<file path="src/rtl/edge_det_pkg.sv">
// rtl/edge_det_pkg.sv - shared mode encoding and event qualification for edge_det
package edge_det_pkg;

    typedef logic [1:0] mode_t;

    localparam mode_t MODE_OFF  = 2'b00;
    localparam mode_t MODE_RISE = 2'b01;
    localparam mode_t MODE_FALL = 2'b10;
    localparam mode_t MODE_BOTH = 2'b11;

    // new_level is the level just adopted, so 1 means a rise and 0 a fall
    function automatic logic mode_hit(input mode_t mode, input logic new_level);
        if (new_level)
            return (mode == MODE_RISE) || (mode == MODE_BOTH);
        else
            return (mode == MODE_FALL) || (mode == MODE_BOTH);
    endfunction

endpackage

</file>
<file path="src/rtl/edge_det_ch.sv">
// rtl/edge_det_ch.sv - one edge detector channel: synchroniser, glitch filter, pulse, sticky flag, counter
module edge_det_ch
    import edge_det_pkg::*;
#(
    parameter int SYNC_STAGES   = 2,
    parameter int FILTER_CYCLES = 1,
    parameter int CNT_WIDTH     = 8
) (
    input  logic                 i_clk,
    input  logic                 i_rst_n,
    input  logic                 i_sig,
    input  logic [1:0]           i_mode,
    input  logic                 i_clr,
    output logic                 o_level,
    output logic                 o_pulse,
    output logic                 o_flag,
    output logic [CNT_WIDTH-1:0] o_count
);

    localparam int                  KW      = (FILTER_CYCLES > 1) ? $clog2(FILTER_CYCLES) : 1;
    localparam logic [KW-1:0]        K_LAST  = KW'(FILTER_CYCLES - 1);
    localparam logic [CNT_WIDTH-1:0] CNT_MAX = '1;

    logic                 w_s;
    logic                 w_change;
    logic                 w_event;
    logic [KW-1:0]        r_k;
    logic                 r_level;
    logic                 r_pulse;
    logic                 r_flag;
    logic [CNT_WIDTH-1:0] r_count;

    generate
        if (SYNC_STAGES == 0) begin : g_nosync
            assign w_s = i_sig;
        end else begin : g_sync
            logic [SYNC_STAGES-1:0] r_sync;
            always_ff @(posedge i_clk or negedge i_rst_n) begin
                if (!i_rst_n)
                    r_sync <= '0;
                else
                    r_sync <= (r_sync << 1) | SYNC_STAGES'(i_sig);
            end
            assign w_s = r_sync[SYNC_STAGES-1];
        end
    endgenerate

    // The level flips only on the F-th consecutive sample that disagrees with it
    assign w_change = (w_s != r_level) && (r_k == K_LAST);
    assign w_event  = w_change && mode_hit(mode_t'(i_mode), w_s);

    always_ff @(posedge i_clk or negedge i_rst_n) begin
        if (!i_rst_n) begin
            r_k     <= '0;
            r_level <= 1'b0;
            r_pulse <= 1'b0;
            r_flag  <= 1'b0;
            r_count <= '0;
        end else begin
            if ((w_s == r_level) || w_change)
                r_k <= '0;
            else
                r_k <= r_k + KW'(1);

            if (w_change)
                r_level <= w_s;

            r_pulse <= w_event;
            r_flag  <= w_event | (r_flag & ~i_clr);

            // A clear coinciding with an event keeps that event
            if (w_event) begin
                if (i_clr)
                    r_count <= CNT_WIDTH'(1);
                else if (r_count != CNT_MAX)
                    r_count <= r_count + CNT_WIDTH'(1);
            end else if (i_clr) begin
                r_count <= '0;
            end
        end
    end

    assign o_level = r_level;
    assign o_pulse = r_pulse;
    assign o_flag  = r_flag;
    assign o_count = r_count;

endmodule

</file>
<file path="src/rtl/edge_det.sv">
// rtl/edge_det.sv - multi-channel edge detector; replicates edge_det_ch and slices the buses
module edge_det
    import edge_det_pkg::*;
#(
    parameter int CHANNELS      = 4,
    parameter int SYNC_STAGES   = 2,
    parameter int FILTER_CYCLES = 1,
    parameter int CNT_WIDTH     = 8
) (
    input  logic                          i_clk,
    input  logic                          i_rst_n,
    input  logic [CHANNELS-1:0]           i_sig,
    input  logic [2*CHANNELS-1:0]         i_mode,
    input  logic [CHANNELS-1:0]           i_clr,
    output logic [CHANNELS-1:0]           o_level,
    output logic [CHANNELS-1:0]           o_pulse,
    output logic [CHANNELS-1:0]           o_flag,
    output logic [CHANNELS*CNT_WIDTH-1:0] o_count
);

    generate
        for (genvar c = 0; c < CHANNELS; c++) begin : g_ch
            edge_det_ch #(
                .SYNC_STAGES  (SYNC_STAGES),
                .FILTER_CYCLES(FILTER_CYCLES),
                .CNT_WIDTH    (CNT_WIDTH)
            ) u_ch (
                .i_clk  (i_clk),
                .i_rst_n(i_rst_n),
                .i_sig  (i_sig[c]),
                .i_mode (i_mode[2*c +: 2]),
                .i_clr  (i_clr[c]),
                .o_level(o_level[c]),
                .o_pulse(o_pulse[c]),
                .o_flag (o_flag[c]),
                .o_count(o_count[c*CNT_WIDTH +: CNT_WIDTH])
            );
        end
    endgenerate

endmodule
</file>
<file path="config.mk">
export PLATFORM = asap7
export DESIGN_NAME = edge_det
export DESIGN_NICKNAME = d
export VERILOG_FILES = /design/src/rtl/edge_det_pkg.sv /design/src/rtl/edge_det_ch.sv /design/src/rtl/edge_det.sv
export SDC_FILE = /design/constraint.sdc
export NUM_CORES = 1
export LEC_CHECK = 0
export ABC_AREA = 1
export BUFFER_PORTS_ARGS = -buffer_cell BUFx2_ASAP7_75t_R
export CAP_MARGIN = 20
export CORE_UTILIZATION = 60
export CORNER = TC
export CTS_CLUSTER_DIAMETER = 30
export CTS_CLUSTER_SIZE = 16
export DETAILED_ROUTE_END_ITERATION = 7
export GPL_TIMING_DRIVEN = 0
export PLACE_DENSITY_LB_ADDON = 0.1
export REMOVE_ABC_BUFFERS = 1
export SLEW_MARGIN = 20
export SYNTH_ARGS = -nofsm -noshare
export SYNTH_HDL_FRONTEND = slang
export SYNTH_SLANG_ARGS = --single-unit
</file>
<file path="constraint.sdc">
# times in ps, capacitances in fF
create_clock -name i_clk -period 620 [get_ports i_clk]
set_input_delay 0 -clock i_clk [delete_from_list [all_inputs] [get_ports i_clk]]
set_output_delay 0 -clock i_clk [all_outputs]
set_load 5 [all_outputs]
</file>
==> results.toml, run 1 <==
[clock_network]
postCtsSetupBuffers = 0
clock_tree_root_driver_cell = "BUFx2"
clock_path_buffers = 2
number_of_buffers_created_by_cts = 5
clkLatencyLatePin_ps = 57
clkSlewWorstSetupHoldPaths_ps = 44
cts_repair_resize_count = 0
tritoncts = "done"
cts-htree-levels = 2
numClockSinks = 52

[power]
power_density_nw_per_um2 = 2700
max-vdd-ir-drop_mv = 1.40
leakagePower_nw = 39.6

[critical_path]
worst-r2r-cell-count = 7
worst_case_register_to_register_setup_slack_ps = 351
r2r-end = "g_ch[1].u_ch.o_count[0]"
worst-path-max-fanout = 5
startpoint_type = "flop"
critical_path.endpoint_type = "flop"
critical_path_class = "reg -> reg"
critPathArrivalTime_ps = 310
cp.required_ps = 661
r2r_start = "g_ch[1].u_ch.o_count[1]"

[worst_hold_path]
hold_path_depth = 6
timing.hold.worst.class = "in -> reg"
min_delay_endpoint = "g_ch[2].u_ch.o_count[4]"
hold_path.startpoint = "i_clr[2]"

[final_layout]
final_area_sq_um = 56.9
layout.filler_cells = 389
finalCoreUtilization = 0.758
post_route_cells_drive_above_1_share = 0.377
num_antenna_cells = 0
nNetsFinal = 489
syn_to_final_growth_pct = 23.9

[drt]
route.detailed.drc = 0
avgRoutedWirePerCell_um = 1.43
dr.pass1.iters = 4
number_of_vias_per_cell_after_detailed_routing = 5.56
antenna_violating_nets_left = 0
detail_route.iter0.violations = 62
detailroute.via_count = 2967
drt_wl_total_um = 763

[timing]
timing.final.setup_violations = 0
tns_ps = 0
min_period_over_period = 0.434
rsz0062_at_grt = "no"
final_period_minus_worst_setup_slack_ps = 269
drv_slew = 0
slew-limit-headroom = 0.251
achievable-frequency_mhz = 3720
slew_worst_pin_ps = 240
finClkSkew_ps = 5.98
hold_viol = 0

[global_routing]
vias_in_the_first_global_route = 2996
pin_count_of_the_biggest_net_entering_global_routing = 52
groute.usage.overall = 0.0873
global_route.overflow_total = 0
wire_length_of_the_first_global_routing_pass_um = 1290

[floorplan]
std_cell_rows = 32
io_pins = 62
initial_core_util = 0.612
floorplan.die_area_sq_um = 116
die-width_um = 10.8
core-area_sq_um = 75.1
chip_height_um = 10.8

[placed_design]
hpwlAfterDp_um = 545
routabilityCongestion = 0.558
numPortBuffers = 61
placedInstanceArea_sq_um = 52.8

[synthesis]
synth.cell_area_sq_um = 46.0
area_share_of_the_leading_cell_type_in_the_synthesized_netlist = 0.429
synthesis.instances = 319
synth.yosys.seq_area_share = 0.429
netlist.top_cell.by_area = "DFFASRHQNx1"
synthesis.area_per_instance_sq_um = 0.144
yosys_warnings = 1
synth_area_leaders = "DFFASRHQNx1, NAND2x1, OAI21x1"
synth_seq_cells = 52
ys_types = 27

[job]
drv_cap = 0

[run_status]
status = "finished, final reports clean"
==> kinds of logic after synthesis <==
family                    count (synthesis)  share of synthesized area
AOI/OAI and AO/OA                        56                      0.137
and+or+nand+nor                         110                      0.271
buffers and inverters                    84                      0.106
other                                     1                   0.000952
xor gates and xnor gates                 16                     0.0558
DFF                                      52                      0.429
==> Yosys cell counts, drive strengths merged <==
library cell,instances
INV,66
NOR3,5
AND4,2
DFFASRHQN,52
AND2,9
NOR2,22
TIEHI,1
AOI21,11
BUF,18
OR2,1
OAI21,35
XOR2,16
NAND2,60
OA21,4
NAND3,11
AO21,6
==> state kept, by name, summed over array words and instances, names as in the netlist <==
signal,cells
g_ch.u_ch.o_count,32
g_ch.u_ch.g_sync.r_sync,8
g_ch.u_ch.o_flag,4
g_ch.u_ch.o_level,4
g_ch.u_ch.o_pulse,4
==> layout by cell type, fill, tap and decap left out <==
cell,netlist,routed
AND2x2,6,6
AND2x4,3,3
AND4x1,2,2
AO21x1,6,6
AOI21x1,11,11
BUFx2,13,117
DFFASRHQNx1,52,52
INVx1,56,56
INVx2,3,3
INVx3,5,6
INVx4,2,2
NAND2x1,52,52
NAND2x2,8,8
NAND3x1,6,6
NAND3x2,5,5
NOR2x1,16,16
NOR2x2,6,6
NOR3x1,5,5
OA21x2,4,4
OAI21x1,35,35
OR2x2,1,1
TIEHIx1,1,52
XOR2x2,16,16
==> power by group <==
| part | internal, mW | total [mW] | switching (mW) |
|---|---|---|---|
| combinational | 0.0156 | 0.0411 | 0.0254 |
| sequential | 0.0688 | 0.0744 | 0.00558 |
| clock | 0.00906 | 0.0385 | 0.0295 |
| total | 0.0935 | 0.154 | 0.0605 |
==> routing by layer <==
metal / vias up / wire, um / track usage
M5: 0 / 33 / 0.0287
M4: 34 / 77 / 0.0366
M7: - / 0 / 0
M2: 1597 / 257 / 0.177
M1: 1192 / - / -
M3: 144 / 395 / 0.185
M6: 0 / 0 / 0
==> final cells by class <==
cell class | count | area, sq um | area share
clock buffer | 5 | 0.365 | 0.00640
clock inverter | 1 | 0.0729 | 0.00128
inverter | 66 | 3.16 | 0.0556
tap | 64 | 1.87 | 0.0328
multi-input combinational | 182 | 21.3 | 0.375
sequential | 52 | 19.7 | 0.346
tie | 52 | 2.27 | 0.0399
timing repair buffer | 112 | 8.16 | 0.143
==> critical path: stages, from the launching register on <==
cell and delay (ps):
DFFASRHQNx1 96, NOR2x2 29, AND2x4 26, NAND2x2 9, AOI21x1 31, INVx4 20
OAI21x1 15, BUFx2 23
==> worst max-delay path by stage <==
stage / startpoint / to / slack [ps] / cells after the start
2_1_floorplan: g_ch[1].u_ch.o_count[0] / g_ch[1].u_ch.o_count[3] / 389 / 6
3_3_place_gp: g_ch[1].u_ch.o_count[0] / g_ch[1].u_ch.o_count[7] / 374 / 6
3_5_place_dp: g_ch[1].u_ch.o_count[0] / g_ch[1].u_ch.o_count[7] / 374 / 6
4_1_cts: g_ch[0].u_ch.o_count[5] / g_ch[0].u_ch.o_count[0] / 356 / 7
5_1_grt: g_ch[1].u_ch.o_count[4] / g_ch[1].u_ch.o_count[0] / 345 / 7
6_report: g_ch[1].u_ch.o_count[1] / g_ch[1].u_ch.o_count[0] / 351 / 7
==> metrics by stage <==
step	hold slack [ps]	setup slack (ps)	total power, mW	std cells
3_5_place_dp	5.61	374	0.112	477
3_3_place_gp	5.40	374	0.111	477
5_1_grt	2.28	345	0.160	534
6_report	3.31	351	0.154	534
2_1_floorplan	-21.2	389	0.101	352
4_1_cts	0.263	356	0.155	533
==> timing repair <==
action / CTS / global route
endpoints found under the setup margin: 0 / 0
hold buffers: 50 / 1
hold endpoints to repair: 96 / 3
(Power assumes the default switching activity.)
==> inputs of run 2 (changes only) <==
CORE_UTILIZATION = 51   (was 60)
clock period = 245 ps   (was 620 ps; I/O delays follow)
==> run 2 against run 1 <==
Against the previous run: maximum frequency is 12% higher; worst hold slack lost 0.20 ps; design area rose by 3.6%.
==> results.toml, run 2 (synthesis gave the netlist of run 1 again) <==
[critical_path]
timing.critical_path.cells = "NOR2x1, AND2x2, NAND2x1, AOI21x1, INVx3, OAI21x1"
critical_path.endpoint_type = "flop"
critPathSlowestCell = "DFFASRHQNx1"
startpoint_type = "flop"
worst_path_dominant_cell_family = "flip-flops"
max_stage_delay_on_crit_path_ps = 82
critPathArrivalTime_ps = 279
cp.buffers_inverters = 1
cp.required_ps = 285
worst-path-max-fanout = 6
critical_path_class = "reg -> reg"

[power]
power_density_nw_per_um2 = 7200
max-vdd-ir-drop_mv = 3.13
power.total_uw = 425
leakagePower_nw = 42.8

[timing]
achievable-frequency_mhz = 4180
finClkSkew_ps = 6.85
timing.final.setup_violations = 0
min_period_over_period = 0.977
slew_worst_pin_ps = 171
final_period_minus_worst_setup_slack_ps = 239
postLayoutSetupSlackWorst_ps = 5.69
hold_viol = 0
drv_slew = 0
slew-limit-headroom = 0.466

[final_layout]
nNetsFinal = 509
largest_reg_flops = 32
num_antenna_cells = 0
layout.filler_cells = 478
mostFrequentLayoutCell = "BUFx2"
post_route_cells_drive_above_1_share = 0.404
highest_count_cells_in_the_layout_ignoring_fill_and_taps = "BUFx2, INVx1, NAND2x1, DFFASRHQNx1, TIEHIx1"
syn_to_final_growth_pct = 28.4

[placed_design]
numPortBuffers = 61
place_worst_setup_slack_ps = -0.931
routabilityCongestion = 0.536
hpwlAfterDp_um = 556

[drt]
route.m4.wl_um = 54
detail_route.iter0.violations = 34
route.detailed.drc = 0
detail_route.wirelength.m2_um = 304
wire_length_on_m3_um = 395
drt_wl_total_um = 782
avgRoutedWirePerCell_um = 1.40
detailroute.via_count = 3092
number_of_vias_per_cell_after_detailed_routing = 5.52
dr.pass1.iters = 4
antenna_violating_nets_left = 0

[global_routing]
vias_in_the_first_global_route = 3038
pin_count_of_the_biggest_net_entering_global_routing = 38
groute.usage.overall = 0.0746
global_route.overflow_total = 0
wire_length_of_the_first_global_routing_pass_um = 1330

[worst_hold_path]
timing.hold.worst.class = "in -> reg"

[floorplan]
die-width_um = 11.5
chip_height_um = 11.5
io_pins = 62
floorplan.die_area_sq_um = 132
std_cell_rows = 34
core-area_sq_um = 86.8
initial_core_util = 0.530

[run_status]
status = "finished, final reports clean"

[clock_network]
clkSlewWorstSetupHoldPaths_ps = 52
tritoncts = "done"
cts-htree-levels = 2
clock_tree_root_driver_cell = "BUFx2"
clkLatencyLatePin_ps = 60
clock_path_buffers = 2
numClockSinks = 52
number_of_buffers_created_by_cts = 5

[job]
drv_cap = 0
-- run 2: cell type report --
| class | count | area (sq um) | share of cell area |
|---|---|---|---|
| Multi-Input combinational cell | 182 | 21.3 | 0.361 |
| Sequential cell | 52 | 19.7 | 0.334 |
| Timing Repair Buffer | 132 | 9.84 | 0.167 |
| Inverter | 66 | 3.16 | 0.0536 |
| Tie cell | 52 | 2.27 | 0.0385 |
| Tap cell | 68 | 1.98 | 0.0336 |
| Clock buffer | 6 | 0.539 | 0.00914 |
| Clock inverter | 2 | 0.175 | 0.00296 |
-- run 2: worst register-to-register path, stage by stage (launching register included) --
cell and delay (ps):
DFFASRHQNx1 82, NOR2x1 33, AND2x2 30, NAND2x1 9
AOI21x1 26, INVx3 23, OAI21x1 17
-- run 2: metrics by stage --
step                 util  area, sq um  setup TNS [ps]  hold WS, ps  instances
floorplan               -         46.5               0        -21.2        352
finish              0.680         59.0               0         3.11        560
global route        0.680         59.0           -1.39         2.09        560
global placement    0.610         52.9           -2.21         5.38        481
detailed placement  0.610         52.9           -2.37         5.47        481
CTS                 0.667         57.9               0         2.13        547
-- run 2: repair_timing --
action                                 CTS  global route
pin swaps                                0             1
resized for setup                        0             0
endpoints found under the hold margin   96             0
hold buffers                            56             0
setup endpoints to repair                5            17
gates cloned                             0             0
setup buffers                            2            13
-- run 2: where the power goes --
group | leakage [nW] | switching [mW] | internal [mW] | total [mW]
logic | 33.8 | 0.0689 | 0.0460 | 0.115
registers | 8.13 | 0.0112 | 0.174 | 0.185
clock network | 0.784 | 0.0853 | 0.0393 | 0.125
-- run 2: layer usage --
layer	global-route usage	vias up	share of wire
M1	-	1234	-
M2	0.160	1711	0.39
M3	0.156	117	0.51
M4	0.0283	30	0.069
M5	0.0205	0	0.035
M6	0	0	0
M7	0	-	0
-- run 2: worst paths after layout --
path	cells past startpoint	end	startpoint	slack, ps
worst max-delay path	6	g_ch[0].u_ch.o_count[7]	g_ch[0].u_ch.o_count[4]	6
worst min-delay path	5	g_ch[2].u_ch.o_pulse	i_mode[4]	3
worst max register to register	6	g_ch[0].u_ch.o_count[7]	g_ch[0].u_ch.o_count[4]	6
worst min register to register	1	g_ch[3].u_ch.g_sync.r_sync[1]	g_ch[3].u_ch.g_sync.r_sync[0]	39
max in group asynchronous	5	g_ch[3].u_ch.o_pulse	i_rst_n	131
min in group asynchronous	4	g_ch[1].u_ch.o_count[2]	i_rst_n	8
